### src/rtl/dmem_access_unit.sv
// Memory-stage load/store engine: selects the DMEM address, issues a registered
// request with a ready handshake, and returns aligned, extended load data.
module dmem_access_unit #(
  parameter int unsigned XLEN          = 32,
  parameter bit          MISALIGN_TRAP = 1'b1
) (
  input  logic            clk,
  input  logic            rst_n,
  input  logic [31:0]     inst_X,
  input  logic            valid_X,
  input  logic [XLEN-1:0] alu_result,
  input  logic [XLEN-1:0] fwd_data,
  input  logic            addr_fwd,
  input  logic [XLEN-1:0] rs2_data,
  output logic            dmem_req,
  output logic [3:0]      dmem_we,
  output logic [XLEN-1:0] dmem_addr,
  output logic [XLEN-1:0] dmem_wdata,
  input  logic [XLEN-1:0] dmem_rdata,
  input  logic            dmem_ready,
  output logic            stall,
  output logic            load_valid,
  output logic [XLEN-1:0] load_data,
  output logic [4:0]      load_rd,
  output logic            misaligned
);

  localparam logic [6:0] OP_LOAD  = 7'b0000011;
  localparam logic [6:0] OP_STORE = 7'b0100011;

  typedef enum logic {IDLE, BUSY} state_e;

  state_e          state_q;
  logic            req_q, is_load_q, load_valid_q, misaligned_q;
  logic [3:0]      we_q;
  logic [XLEN-1:0] addr_q, wdata_q, load_data_q;
  logic [2:0]      funct3_q;
  logic [1:0]      off_q;
  logic [4:0]      rd_q, load_rd_q;

  logic [6:0]      opcode;
  logic [2:0]      funct3;
  logic            mem_op, is_load_x, mis_c, issue;
  logic [XLEN-1:0] addr_raw, addr_c, wdata_d;
  logic [1:0]      off_c;
  logic [3:0]      we_d;
  logic            unused_inst;

  assign opcode      = inst_X[6:0];
  assign funct3      = inst_X[14:12];
  assign unused_inst = ^inst_X[31:15];
  assign is_load_x   = (opcode == OP_LOAD);
  assign mem_op      = valid_X && (is_load_x || (opcode == OP_STORE));

  function automatic logic [XLEN-1:0] load_extract(input logic [XLEN-1:0] rdata,
                                                   input logic [1:0] off,
                                                   input logic [2:0] f3);
    logic [XLEN-1:0] s;
    s = rdata >> {off, 3'b000};
    case (f3)
      3'b000:  return {{24{s[7]}}, s[7:0]};
      3'b001:  return {{16{s[15]}}, s[15:0]};
      3'b100:  return {24'b0, s[7:0]};
      3'b101:  return {16'b0, s[15:0]};
      default: return s;
    endcase
  endfunction

  always_comb begin
    addr_raw = addr_fwd ? fwd_data : alu_result;
    mis_c    = mem_op && (((funct3[1:0] == 2'b10) && (addr_raw[1:0] != 2'b00)) ||
                          ((funct3[1:0] == 2'b01) && addr_raw[0]));
    addr_c   = addr_raw;
    // Without trapping, a misaligned access is silently snapped down to its natural boundary.
    if (!MISALIGN_TRAP) begin
      if (funct3[1:0] == 2'b10)      addr_c[1:0] = 2'b00;
      else if (funct3[1:0] == 2'b01) addr_c[0]   = 1'b0;
    end
    off_c = addr_c[1:0];
    case (funct3[1:0])
      2'b00:   we_d = 4'b0001 << off_c;
      2'b01:   we_d = 4'b0011 << off_c;
      default: we_d = 4'b1111;
    endcase
    if (is_load_x) we_d = 4'b0000;
    wdata_d = rs2_data << {off_c, 3'b000};
  end

  assign stall = (state_q == BUSY) && !dmem_ready;
  assign issue = mem_op && !stall && !(mis_c && MISALIGN_TRAP);

  always_ff @(posedge clk or negedge rst_n) begin
    if (!rst_n) begin
      state_q      <= IDLE;
      req_q        <= 1'b0;
      we_q         <= '0;
      addr_q       <= '0;
      wdata_q      <= '0;
      funct3_q     <= '0;
      off_q        <= '0;
      rd_q         <= '0;
      is_load_q    <= 1'b0;
      load_valid_q <= 1'b0;
      load_data_q  <= '0;
      load_rd_q    <= '0;
      misaligned_q <= 1'b0;
    end else begin
      misaligned_q <= MISALIGN_TRAP && mis_c && !stall;
      load_valid_q <= 1'b0;
      if ((state_q == BUSY) && dmem_ready && is_load_q) begin
        load_valid_q <= 1'b1;
        load_data_q  <= load_extract(dmem_rdata, off_q, funct3_q);
        load_rd_q    <= rd_q;
      end
      // A new access may be captured on the same edge the outstanding one completes.
      if (issue) begin
        state_q   <= BUSY;
        req_q     <= 1'b1;
        addr_q    <= addr_c;
        we_q      <= we_d;
        wdata_q   <= wdata_d;
        funct3_q  <= funct3;
        off_q     <= off_c;
        rd_q      <= inst_X[11:7];
        is_load_q <= is_load_x;
      end else if ((state_q == BUSY) && dmem_ready) begin
        state_q <= IDLE;
        req_q   <= 1'b0;
      end
    end
  end

  assign dmem_req   = req_q;
  assign dmem_we    = we_q;
  assign dmem_addr  = addr_q;
  assign dmem_wdata = wdata_q;
  assign load_valid = load_valid_q;
  assign load_data  = load_data_q;
  assign load_rd    = load_rd_q;
  assign misaligned = misaligned_q;

endmodule

### config.mk
export PLATFORM = ihp-sg13g2
export DESIGN_NAME = dmem_access_unit
export DESIGN_NICKNAME = d
export VERILOG_FILES = /design/src/rtl/dmem_access_unit.sv
export SDC_FILE = /design/constraint.sdc
export NUM_CORES = 1
export LEC_CHECK = 0
export BUFFER_PORTS_ARGS = -buffer_cell sg13g2_buf_2
export CORE_MARGIN = 24
export CORE_UTILIZATION = 54
export CTS_CLUSTER_DIAMETER = 60
export DETAILED_ROUTE_END_ITERATION = 7
export PLACE_DENSITY = 0.88
export SLEW_MARGIN = 0
export SYNTH_ARGS = -nofsm -noshare
export SYNTH_HDL_FRONTEND = slang
export SYNTH_SLANG_ARGS = --single-unit
### constraint.sdc
create_clock -name clk -period 1.7 [get_ports clk]
set_input_delay 0.085 -clock clk [delete_from_list [all_inputs] [get_ports clk]]
set_output_delay 0.085 -clock clk [all_outputs]
set_load 0.05 [all_outputs]
; ---- Word level (Yosys, flattened, before mapping)
; Cells that the tools add are included.
[word_totals]
word_cells = 49
register_bits = 119
ramBits = 0
latchBits = 0
output_inout_bits = 109
rom_bits = 0
n_memories = 0
inputBits = 165
[classes]
reduce_logical = 19
bitwise_logic = 0
addsub = 0
div_mod_pow = 0
n_mul = 0
shift = 4
n_mux = 7
eq_ne = 7
order_cmp = 0
[ops]
columns = cell, count
row1 = 32-bit one-hot mux with 4 select lines, 1
row2 = 32-bit 2-to-1 mux, 1
row3 = 32-bit by 5-bit left shift with 32-bit output, 1
row4 = 32-bit by 5-bit right shift with 32-bit output, 1
row5 = 1-bit logical AND, 10
row6 = 4-bit one-hot mux with 2 select lines, 1
row7 = 7-bit by 2-bit == test with 1-bit output (second input constant), 1
row8 = 7-bit by 6-bit == test with 1-bit output (second input constant), 1
row9 = 3-bit == test (second input constant), 2
row10 = 4-bit 2-to-1 mux, 1
row11 = 2-bit nonzero test, 2
row12 = 1-bit by 2-bit left shift with 4-bit output (first input constant), 1
row13 = 2-bit by 2-bit left shift with 4-bit output (first input constant), 1
row14 = 3-bit by 1-bit == test with 1-bit output (second input constant), 1
row15 = 1-bit zero test, 3
row16 = 3-bit zero test, 1
row17 = 1-bit 2-to-1 mux, 3
row18 = 2-bit by 1-bit == test with 1-bit output (second input constant), 1
row19 = 2-bit == test (second input constant), 1
row20 = 2-bit zero test, 1
row21 = 1-bit logical OR, 2

; ---- Depth between registers and ports, before layout
; Gate-level depths: netlist of the first run.
[logic_depth]
depth_word = 8
ltp_mapped = 9
ltp_nobuf = 5

; ---- Least setup slack after synthesis of the first run
; OpenSTA, ideal clock, no wires.
[synth_path]
kind = register to register
startpoint = register dmem_addr[1] (netlist name)
endpoint = register load_data_q[21], in the netlist load_data[21]
arrival_ps = 1115
t_required_ps = 1572
path_slack_ps = 457
setup_time_ps = 128
stages_incl_launch_ff = 8
n_path_buf = 2
synth_period_minus_slack_ps = 1243
path_cell_list = dfrbpq_1 > buf_2 > mux2_1 > nor3_1 > nor3_1 > nor2_2 > buf_2 > a22oi_1
[synth_rtl]
columns = element, line_no
row1 = "end signal, assigned", 112  ; load_data_q <= load_extract(dmem_rdata, off_q, funct3_q);
row2 = "end, declared", 36  ; logic [XLEN-1:0] addr_q, wdata_q, load_data_q;

; ---- Final worst setup path of the first run
[layout_path]
startpoint = input port addr_fwd
endpoint = register addr_q[4], in the netlist dmem_addr[4]
[layout_via]
elab_chain_cells = 7
word_cells_on_any_way = 8
classes_between = 1 x mux / 7 x reduce/logical
[layout_lines]
columns = element, line_no
row1 = "start, declared", 13  ; input logic addr_fwd,
row2 = 32-bit 2-to-1 mux *, 70  ; addr_raw = addr_fwd ? fwd_data : alu_result;
row3 = 2-bit nonzero test, 71  ; mis_c = mem_op && (((funct3[1:0] == 2'b10) && (addr_raw[1:0] != 2'b00)) ||
row4 = 1-bit logical AND, 71
row5 = 1-bit logical OR, 71
row6 = 1-bit logical AND, 71
row7 = 1-bit zero test, 90  ; assign issue = mem_op && !stall && !(mis_c && MISALIGN_TRAP);
row8 = 1-bit logical AND, 90
row9 = "end signal, assigned", 119  ; addr_q <= addr_c;
row10 = "end, declared", 36
; Mark *: on every way between the ends. The rest lies on a longest branch, timed or not.
; A chain may end at the register's enable or synchronous reset.

==> qor.csv, run 1 <==
stage;metric;value;unit
synth;Synth Register Bits;117;
cells_and_area;Layout Area Growth over Synthesis;50.6;%
critical_path;Worst Path Buf+Inv;7;
critical_path;Top Family by Delay on Critical Path;buffers and inverters;
power_and_ir_drop;Comb power frac;13.6;%
run;Max-Cap Viols;0;
clocking;Worst-Skew Late Latency;0.36;ns
global_route;initial antenna violation count;0;
critical_path;worst-path cell with the longest stage delay;dlygate4sd3_1;
placed_design;Port Buffers;256;
cells_and_area;proportion of layout cells with a drive suffix above 1;28.9;%
timing;unrepaired setup endpoints after global routing;false;
placed_design;placer congestion estimate;0.611;
detailed_routing;DR pass1 iterations;5;
cells_and_area;footprint of the multi-input gates;4410;µm²
clocking;clk buf depth;3;
power_and_ir_drop;switching part of the total power;21.4;%
hold_path;terminating pin of the worst hold path;dmem_wdata[19]$_DFFE_PN0P_;
clocking;post-cts sizing count;0;
critical_path;Crit Path Category;in -> reg;
critical_path;Critical Path AT;1.77;ns
synth;Distinct cells, synth;26;
critical_path;RR Endpoint;dmem_addr[28]$_DFFE_PN0P_;
status;failing checks;max-fanout violations;
power_and_ir_drop;total internal power;7.22;mW
critical_path;Largest stage delay, worst path;0.41;ns
timing;Max-Slew Margin vs Limit;81.7;%
critical_path;cell mode on critical path;buf_1;
power_and_ir_drop;Max VDD drop;20.2;mV
status;status;finished with violations;
timing;Final Critical Period;1.54;ns
critical_path;cells along the critical path;buf_2 > buf_1 > buf_1 > buf_1 > buf_1 > buf_1 > a21oi_1 > dlygate4sd3_1 > o21ai_1;
floorplanning;die area;36100;µm²
timing;Fin. Hold Viols;0;
timing;pins over their fanout limit;1;
detailed_routing;Metal4 WL;3.06;mm
cells_and_area;fillers;541;
floorplanning;Ports;274;
floorplanning;core area;19300;µm²
timing;skew final;0.0121;ns
power_and_ir_drop;P_sw;1.97;mW
timing;setup TNS;0;ns
global_route;GR Overflow Total;0;
detailed_routing;Routed Metal2 length;18.8;mm
global_route;vias in the first global route;6747;
timing;Slew Viols, Final;0;
global_route;first-pass GRT wire length;53.5;mm
floorplanning;die height;190;µm
power_and_ir_drop;Flop pwr share;43.2;%
detailed_routing;WL per Instance;35.0;µm
power_and_ir_drop;clock power share;43.2;%
detailed_routing;Total Routed Length;37.3;mm
synth;Post-Synthesis Cells;622;
synth;Ys Warns;1;
hold_path;WHS Path Cells;3;
detailed_routing;# DRC;0;
critical_path;critical path endpoint category;flop;
hold_path;HP Class;in -> reg;
detailed_routing;Post-DRT Antenna Nets;0;
clocking;CTS tree;built;
critical_path;Crit Path Max Fanout;8;
timing;Final setup viols;0;
floorplanning;Die Width;190;µm
critical_path;Worst R2R Start;dmem_req$_DFFE_PN0P_;
cells_and_area;register area;5730;µm²
floorplanning;Rows;36;
clocking;CTS clock-pin slew for the worst setup and hold paths;0.03;ns
floorplanning;initial cell density of the core;56.5;%
placed_design;DP HPWL;23.6;mm
floorplanning;TAP cells;0;
synth;sequential fraction of the synthesis area;52.7;%
critical_path;Req. time, crit path;1.93;ns
cells_and_area;Layout Nets;1224;
power_and_ir_drop;PwrDens;561;nW/µm²
synth;synthesized net count;787;
cells_and_area;antenna fix cells;0;
synth;Post-Syn Area per Cell;17.5;µm²
detailed_routing;Metal3 WL;15.5;mm
clocking;total setup buffers inserted after CTS;0;
critical_path;Worst Reg-to-Reg Cells;7;
global_route;GRT Overall Usage;13.4;%
hold_path;HP Start;rs2_data[11];
detailed_routing;highest routed layer;Metal5;
clocking;CTS sink cnt;117;
timing;final worst path period share;90.6;%
synth;Post-synth top flop;dfrbpq_1;
synth;post-synthesis cell area;10900;µm²
critical_path;Startpoint Class;input pin;
global_route;largest net degree at the start of global routing;17;
clocking;total CTS buffers;49;
detailed_routing;mean number of vias per cell;6.36;
power_and_ir_drop;Static Leak;374;nW
timing;Slew @ Worst Pin;0.459;ns
timing;final hold slack;0.0172;ns
timing;Fmax;649;MHz
clocking;clock root buffer;buf_8;
detailed_routing;via count;6793;
clocking;H-tree Lvls;5;
clocking;# hold bufs at CTS;95;
critical_path;R2R Setup Slk;0.24;ns
detailed_routing;drt initial violations;576;
==> sequential cells by signal (all words and copies together), names as in the netlist <==
name,cells
load_rd,5
load_data,32
dmem_wdata,32
misaligned,1
dmem_we,4
dmem_addr,32
funct3_q,3
dmem_req,1
is_load_q,1
rd_q,5
load_valid,1
==> cells in the mapped netlist (5+ instances only) <==
| master | n | area, µm² |
|---|---|---|
| nor2_1 | 5 | 36.3 |
| buf_2 | 10 | 90.7 |
| and2_1 | 17 | 154 |
| nand2_1 | 82 | 595 |
| inv_1 | 35 | 191 |
| o21ai_1 | 71 | 644 |
| a21oi_1 | 63 | 572 |
| dfrbpq_1 | 117 | 5730 |
| nor3_1 | 14 | 127 |
| a21o_1 | 11 | 140 |
| mux2_1 | 66 | 1200 |
| a22oi_1 | 32 | 347 |
| nor2b_1 | 46 | 417 |
| buf_4 | 16 | 232 |
| buf_1 | 22 | 160 |
==> power groups by stage <==
| stage | logic, mW | registers, mW | clock network [mW] |
|---|---|---|---|
| 2_1_floorplan | 0.383 | 4.23 | 0 |
| 5_1_grt | 1.31 | 3.99 | 4.12 |
| 4_1_cts | 1.19 | 3.96 | 3.93 |
| 6_report | 1.25 | 3.98 | 3.97 |
| 3_3_place_gp | 1.01 | 3.98 | 0 |
| 3_5_place_dp | 1.03 | 3.99 | 0 |
==> logic make-up after synthesis <==
family | Yosys count | share of synthesized area (%)
AOI/OAI and AO/OA | 177 | 15.6
buffers and inverters | 85 | 6.82
DFF | 117 | 52.7
muxes | 68 | 11.5
and+or+nand+nor | 175 | 13.3
==> final cells by class <==
cell class,instances,area share [%]
multi-input combinational,420,26.9
clock buffer,49,9.18
inverter,35,1.16
sequential,117,35.0
timing repair buffer,436,27.4
clock inverter,11,0.365
==> stage by stage <==
stage	cell area, µm²	cells	worst slack [ns]	utilization [%]	power, mW
after floorplan	10900	622	0.457	-	4.61
after global placement	13300	913	0.302	68.9	4.99
after detailed placement	13300	913	0.231	68.9	5.02
after CTS	16400	1068	0.255	85.1	9.08
after global routing	16400	1068	0.0950	85.1	9.42
final	16400	1068	0.159	85.1	9.19
==> metal layers <==
| metal | vias up | track usage, % |
|---|---|---|
| Metal5 | - | 0 |
| Metal4 | 4 | 1.75 |
| Metal3 | 427 | 19.3 |
| Metal2 | 3249 | 34.7 |
| Metal1 | 3113 | - |
==> tightest hold or removal path, stage by stage <==
cell and delay [ns]:
buf_2 0.07, a22oi_1 0.10, o21ai_1 0.07
==> worst max-delay path by stage <==
| stage | start | endpoint | cells past startpoint |
|---|---|---|---|
| after floorplan | dmem_addr[1]$_DFFE_PN0P_ | load_data[21]$_DFFE_PN0P_ | 7 |
| after global placement | addr_fwd | dmem_wdata[26]$_DFFE_PN0P_ | 8 |
| after detailed placement | addr_fwd | dmem_addr[20]$_DFFE_PN0P_ | 8 |
| after CTS | inst_X[4] | misaligned$_DFF_PN0_ | 7 |
| after global routing | addr_fwd | dmem_addr[4]$_DFFE_PN0P_ | 9 |
| final | addr_fwd | dmem_addr[4]$_DFFE_PN0P_ | 9 |
==> cells in the final DEF, fill, tap and decap left out <==
cell type / Yosys / routed
a21o_1: 11 / 11
a21oi_1: 63 / 63
a22oi_1: 32 / 32
and2_1: 17 / 17
buf_1: 22 / 84
buf_16: 1 / 16
buf_2: 10 / 256
buf_4: 16 / 1
buf_8: 1 / 33
dfrbpq_1: 117 / 117
dlygate4sd3_1: 0 / 95
inv_1: 35 / 46
mux2_1: 66 / 66
mux2_2: 1 / 1
mux4_1: 1 / 1
nand2_1: 82 / 82
nand2b_1: 4 / 4
nand3_1: 2 / 2
nand3b_1: 1 / 1
nand4_1: 1 / 1
nor2_1: 5 / 5
nor2_2: 1 / 1
nor2b_1: 46 / 46
nor3_1: 14 / 14
nor4_2: 1 / 1
o21ai_1: 71 / 71
or2_1: 1 / 1
No activity file was read; power rests on OpenSTA's default activity.
==> inputs of run 2 (changes only) <==
--- a/config.mk
+++ b/config.mk
@@ -6,11 +6,14 @@
 export NUM_CORES = 1
 export LEC_CHECK = 0
 export BUFFER_PORTS_ARGS = -buffer_cell sg13g2_buf_2
+export CAP_MARGIN = 20
+export CELL_PAD_IN_SITES_DETAIL_PLACEMENT = 0
+export CELL_PAD_IN_SITES_GLOBAL_PLACEMENT = 1
 export CORE_MARGIN = 24
-export CORE_UTILIZATION = 54
+export CORE_UTILIZATION = 41
 export CTS_CLUSTER_DIAMETER = 60
 export DETAILED_ROUTE_END_ITERATION = 7
-export PLACE_DENSITY = 0.88
+export PLACE_DENSITY_LB_ADDON = 0.1
 export SLEW_MARGIN = 0
 export SYNTH_ARGS = -nofsm -noshare
 export SYNTH_HDL_FRONTEND = slang
==> run 2 against run 1 <==
Against the previous run:
- the run still ends with max-fanout violations unresolved
- sequential share of layout area hardly changed
- critical path type unchanged
- final cell count barely moved
- non-clock buffer count grew 1
- critical path depth decreased by 1
- wire length fell by 16%
- clock power shrank 2%
- clock skew barely moved
- design area barely moved
- global-route usage decreased by 4.2 points
- register-to-register slack barely moved
- first-iteration DRC count decreased by 46%
==> qor.csv, run 2 (same netlist as run 1, synthesis figures left out) <==
stage;metric;value;unit;change
status;status;finished with violations;;
status;failing checks;max-fanout violations;;
detailed_routing;WL per Instance;29.4;µm;-16%
cells_and_area;proportion of layout cells with a drive suffix above 1;29.4;%;+0.44 points
placed_design;Port Buffers;256;;unchanged
cells_and_area;Layout Area Growth over Synthesis;50.7;%;about the same
critical_path;critical path endpoint category;flop;;
cells_and_area;antenna fix cells;0;;unchanged
detailed_routing;Total Routed Length;31.4;mm;-16%
clocking;Worst-Skew Late Latency;0.37;ns;about the same
critical_path;Crit Path Category;in -> reg;;
critical_path;Worst R2R Start;dmem_req$_DFFE_PN0P_;;
timing;Slew @ Worst Pin;0.370;ns;-0.0883 ns
critical_path;Worst Reg-to-Reg Cells;7;;unchanged
placed_design;DP HPWL;24.8;mm;+4.8%
global_route;GR Overflow Total;0;;unchanged
critical_path;Crit Path Max Fanout;8;;unchanged
clocking;CTS tree;built;;
power_and_ir_drop;Comb power frac;13.2;%;-0.4 points
placed_design;placer congestion estimate;0.595;;-2.6%
floorplanning;Ports;274;;unchanged
timing;Final Critical Period;1.49;ns;-0.0512 ns
critical_path;Req. time, crit path;1.95;ns;+0.02 ns
timing;unrepaired setup endpoints after global routing;false;;
floorplanning;Rows;42;;+17%
detailed_routing;# DRC;0;;unchanged
power_and_ir_drop;total internal power;7.22;mW;about the same
clocking;total setup buffers inserted after CTS;0;;unchanged
floorplanning;Die Width;211;µm;+11%
detailed_routing;Post-DRT Antenna Nets;0;;unchanged
global_route;initial antenna violation count;0;;unchanged
timing;Max-Slew Margin vs Limit;85.2;%;+3.5 points
timing;Slew Viols, Final;0;;unchanged
detailed_routing;mean number of vias per cell;5.60;;-12%
global_route;GRT Overall Usage;9.20;%;-4.2 points
timing;skew final;0.0122;ns;+0.0000950 ns
global_route;first-pass GRT wire length;46.2;mm;-14%
power_and_ir_drop;Max VDD drop;16.7;mV;-17%
clocking;H-tree Lvls;5;;unchanged
hold_path;HP Class;in -> reg;;
power_and_ir_drop;switching part of the total power;20.2;%;-1.2 points
floorplanning;die height;211;µm;+11%
global_route;vias in the first global route;6267;;-7.1%
power_and_ir_drop;P_sw;1.83;mW;-7.3%
timing;Fmax;671;MHz;+3.4%
timing;Final setup viols;0;;unchanged
floorplanning;core area;25800;µm²;+34%
timing;final worst path period share;87.6;%;-3.0 points
clocking;clock root buffer;buf_8;;
critical_path;R2R Setup Slk;0.25;ns;about the same
timing;pins over their fanout limit;1;;unchanged
cells_and_area;commonest non-fill, non-tap cell in the layout;buf_2;;
timing;Fin. Hold Viols;0;;unchanged
power_and_ir_drop;PwrDens;552;nW/µm²;-1.6%
cells_and_area;Layout Nets;1225;;+0.082%
floorplanning;TAP cells;0;;unchanged
cells_and_area;Final Core Density;63.5;%;-22 points
detailed_routing;via count;5984;;-12%
clocking;clk buf depth;3;;unchanged
detailed_routing;drt initial violations;310;;-46%
critical_path;Critical Path AT;1.73;ns;-0.04 ns
power_and_ir_drop;Static Leak;731;nW;+96%
critical_path;RR Endpoint;rd_q[4]$_DFFE_PN0P_;;
timing;setup TNS;0;ns;unchanged
clocking;CTS sink cnt;117;;unchanged
power_and_ir_drop;clock power share;43.0;%;-0.2 points
clocking;CTS clock-pin slew for the worst setup and hold paths;0.02;ns;about the same
global_route;largest net degree at the start of global routing;17;;unchanged
power_and_ir_drop;Flop pwr share;43.8;%;+0.6 points
critical_path;Setup crit start;inst_X[4];;
floorplanning;initial cell density of the core;42.1;%;-14 points
critical_path;CP Capture Point;rd_q[4]$_DFFE_PN0P_;;
floorplanning;die area;44500;µm²;+23%
detailed_routing;DR pass1 iterations;4;;-1
cells_and_area;most frequent cells in the layout;260 x buf_2, 117 x dfrbpq_1, 93 x dlygate4sd3_1;;
critical_path;Startpoint Class;input pin;;
clocking;total CTS buffers;49;;unchanged
run;Max-Cap Viols;0;;unchanged
run 2: critical path, stage by stage:
cell and delay, ns:
dlygate4sd3_1 0.37, buf_2 0.09, nor4_2 0.28, nand4_1 0.20, buf_1 0.15, buf_1 0.16, buf_1 0.21, mux2_1 0.18
run 2: area by class of cell:
cell class | count | area (µm²)
inverters | 35 | 191
flip-flops and latches | 117 | 5730
clock buffers | 49 | 1500
multi-input cells | 420 | 4410
clock inverters | 11 | 59.9
fillers | 1331 | 9440
repair buffers | 437 | 4500
run 2: timing repair:
| action | 4_1_cts | 5_1_grt |
|---|---|---|
| resized for setup | 0 | 0 |
| endpoints found under the hold margin | 72 | 0 |
| hold buffers | 93 | 0 |
run 2: worst min-delay path by stage:
stage	start	to	slack, ns	cells past startpoint
2_1_floorplan	rst_n	dmem_addr[0]$_DFFE_PN0P_	0.18	0
3_3_place_gp	dmem_addr[26]$_DFFE_PN0P_	dmem_addr[26]$_DFFE_PN0P_	0.27	2
3_5_place_dp	dmem_addr[9]$_DFFE_PN0P_	dmem_addr[9]$_DFFE_PN0P_	0.28	2
4_1_cts	alu_result[8]	dmem_addr[8]$_DFFE_PN0P_	0.000004	4
5_1_grt	inst_X[5]	is_load_q$_DFFE_PN0P_	0.003	3
6_report	alu_result[13]	dmem_addr[13]$_DFFE_PN0P_	0.006	4
run 2: layer usage:
layer / vias to the layer above / part of all wire, % / routed length (µm) / global-route usage [%]
Metal1: 3103 / - / - / -
Metal3: 123 / 44 / 13700 / 14.5
Metal2: 2758 / 53 / 16700 / 22.8
Metal4: 0 / 2.9 / 916 / 0.460
Metal5: - / 0 / 0 / 0
run 2: through the flow:
stage	hold WS [ns]	power (mW)	instances	setup slack [ns]	instance area (µm²)
after global routing	0.00330	9.33	1069	0.139	16400
after floorplan	0.182	4.61	622	0.457	10900
final	0.00581	9.05	1069	0.210	16400
after detailed placement	0.276	5.04	916	0.163	13300
after CTS	0.00000416	9.08	1069	0.252	16400
after global placement	0.272	5.02	916	0.218	13300
run 2: power groups by stage:
stage | registers (mW) | clock network (mW) | logic, mW
finish | 3.96 | 3.89 | 1.19
global route | 3.98 | 4.08 | 1.28
CTS | 3.97 | 3.92 | 1.20
detailed placement | 3.99 | 0 | 1.05
global placement | 3.99 | 0 | 1.04
floorplan | 4.23 | 0 | 0.383
==> inputs of run 3 (changes only) <==
--- a/config.mk
+++ b/config.mk
@@ -14,6 +14,7 @@
 export CTS_CLUSTER_DIAMETER = 60
 export DETAILED_ROUTE_END_ITERATION = 7
 export PLACE_DENSITY_LB_ADDON = 0.1
+export RECOVER_POWER = 25
 export SLEW_MARGIN = 0
 export SYNTH_ARGS = -nofsm -noshare
 export SYNTH_HDL_FRONTEND = slang
==> run 3 against run 2 <==
Against the previous run:
- the run still ends with max-fanout violations unresolved
- via count increased by 0.60%
- worst setup slack improved by 0.0052 ns
- sequential share of layout area grew 0.13 points
- core utilization down 0.23 points
- non-clock buffer count is the same
- critical path type unchanged
- sequential cell count unchanged
- sequential power is essentially flat
- critical path depth unchanged
- clock skew is essentially flat
==> qor.csv, run 3 (same netlist as run 1, synthesis figures left out) <==
stage;metric;value;unit;change
timing;Slew Viols, Final;0;;unchanged
detailed_routing;via count;6020;;+0.60%
clocking;total CTS buffers;49;;unchanged
critical_path;Worst R2R Start;dmem_req$_DFFE_PN0P_;;
timing;skew final;0.0122;ns;+0.0000424 ns
status;failing checks;max-fanout violations;;
hold_path;HP Start;alu_result[13];;
cells_and_area;proportion of layout cells with a drive suffix above 1;26.6;%;-2.8 points
timing;unrepaired setup endpoints after global routing;false;;
detailed_routing;mean number of vias per cell;5.63;;+0.60%
global_route;initial antenna violation count;0;;unchanged
critical_path;Largest stage delay, worst path;0.38;ns;about the same
critical_path;Critical Path AT;1.73;ns;about the same
global_route;GR Overflow Total;0;;unchanged
placed_design;Port Buffers;256;;unchanged
timing;final worst path period share;87.3;%;-0.31 points
cells_and_area;antenna fix cells;0;;unchanged
detailed_routing;drt initial violations;341;;+10%
global_route;first-pass GRT wire length;46.2;mm;unchanged
clocking;CTS sink cnt;117;;unchanged
timing;final hold slack;0.00472;ns;-0.00108 ns
power_and_ir_drop;Max VDD drop;16.7;mV;+0.18%
clocking;Worst-Skew Late Latency;0.37;ns;about the same
cells_and_area;commonest non-fill, non-tap cell in the layout;buf_2;;
detailed_routing;WL per Instance;29.4;µm;about the same
timing;Fmax;674;MHz;+0.35%
detailed_routing;Post-DRT Antenna Nets;0;;unchanged
floorplanning;die area;44500;µm²;unchanged
floorplanning;core area;25800;µm²;unchanged
global_route;vias in the first global route;6267;;unchanged
clocking;post-cts sizing count;0;;unchanged
floorplanning;Ports;274;;unchanged
critical_path;Setup crit start;inst_X[4];;
clocking;total setup buffers inserted after CTS;0;;unchanged
cells_and_area;fillers;1348;;+1.3%
placed_design;placer congestion estimate;0.595;;unchanged
run;Max-Cap Viols;0;;unchanged
power_and_ir_drop;Static Leak;731;nW;about the same
clocking;clock root buffer;buf_8;;
timing;setup TNS;0;ns;unchanged
clocking;clk buf depth;3;;unchanged
floorplanning;Die Width;211;µm;unchanged
critical_path;worst-path cell with the longest stage delay;dlygate4sd3_1;;
status;status;finished with violations;;
cells_and_area;most frequent cells in the layout;231 x buf_2, 117 x dfrbpq_1, 112 x buf_1;;
floorplanning;TAP cells;0;;unchanged
critical_path;Crit Path Max Fanout;8;;unchanged
placed_design;DP HPWL;24.8;mm;unchanged
timing;Final setup viols;0;;unchanged
cells_and_area;Layout Area Growth over Synthesis;50.1;%;
hold_path;HP Class;in -> reg;;
timing;Final Critical Period;1.48;ns;-0.00523 ns
cells_and_area;Layout Nets;1225;;unchanged
critical_path;cells along the critical path;dlygate4sd3_1 > buf_2 > nor4_2 > nand4_1 > buf_1 > buf_1 > buf_1 > mux2_1;;
floorplanning;Rows;42;;unchanged
timing;Max-Slew Margin vs Limit;85.3;%;about the same
clocking;H-tree Lvls;5;;unchanged
detailed_routing;DR pass1 iterations;4;;unchanged
power_and_ir_drop;PwrDens;553;nW/µm²;+0.28%
timing;pins over their fanout limit;1;;unchanged
floorplanning;die height;211;µm;unchanged
critical_path;Crit Path Category;in -> reg;;
critical_path;Top Family by Delay on Critical Path;buffers and inverters;;
detailed_routing;Total Routed Length;31.4;mm;about the same
critical_path;critical path endpoint category;flop;;
global_route;GRT Overall Usage;9.20;%;unchanged
timing;Slew @ Worst Pin;0.368;ns;-0.00189 ns
timing;Fin. Hold Viols;0;;unchanged
clocking;# hold bufs at CTS;93;;unchanged
detailed_routing;# DRC;0;;unchanged
floorplanning;initial cell density of the core;42.1;%;unchanged
critical_path;cell mode on critical path;buf_1;;
critical_path;Worst Path Buf+Inv;5;;unchanged
critical_path;Req. time, crit path;1.95;ns;about the same
clocking;CTS tree;built;;
critical_path;R2R Setup Slk;0.25;ns;about the same
critical_path;Startpoint Class;input pin;;
clocking;CTS clock-pin slew for the worst setup and hold paths;0.02;ns;about the same
global_route;largest net degree at the start of global routing;17;;unchanged
[run 3: cell types whose count changed in the layout (fill, tap and decap cells not counted)]
cell   before  now
buf_1      82  112
buf_2     260  231
buf_4       2    1
[run 3: through the flow]
step	power, mW	util (%)	setup slack [ns]	area (µm²)	std cells
3_3_place_gp	5.02	51.5	0.218	13300	916
2_1_floorplan	4.61	-	0.457	10900	622
6_report	9.04	63.2	0.215	16300	1069
3_5_place_dp	5.04	51.5	0.163	13300	916
4_1_cts	9.08	63.5	0.252	16400	1069
5_1_grt	9.32	63.2	0.139	16300	1069
[run 3: final cells by class]
cell class | instances | area, µm² | share of cell area (%)
clock inverter | 11 | 59.9 | 0.367
sequential | 117 | 5730 | 35.1
multi-input combinational | 420 | 4410 | 27.0
timing repair buffer | 437 | 4440 | 27.2
inverter | 35 | 191 | 1.17
clock buffer | 49 | 1500 | 9.21
[run 3: final timing paths]
kind	endpoint	cells after the start
setup / recovery	rd_q[4]$_DFFE_PN0P_	8
hold / removal	dmem_addr[13]$_DFFE_PN0P_	4
setup reg to reg	rd_q[4]$_DFFE_PN0P_	7
hold reg to reg	dmem_addr[15]$_DFFE_PN0P_	2
max in group asynchronous	load_data[22]$_DFFE_PN0P_	4
min in group asynchronous	dmem_wdata[1]$_DFFE_PN0P_	2
[run 3: worst min-delay path, stage by stage]
cell,delay (ns)
buf_2,0.06
nor2b_1,0.07
a21oi_1,0.05
o21ai_1,0.06
[run 3: per-layer routing]
metal	GRT usage (%)	share of wire [%]	up-vias	routed length, µm
Metal3	14.5	44	129	13700
Metal2	22.8	54	2788	16900
Metal1	-	-	3103	-
Metal4	0.460	2.4	0	754
Metal5	0	0	-	0
[run 3: power by group]
group	internal [mW]	total, mW	switching [mW]
clock	2.80	3.89	1.09
sequential	3.89	3.96	0.0708
combinational	0.518	1.19	0.668
total	7.21	9.04	1.83
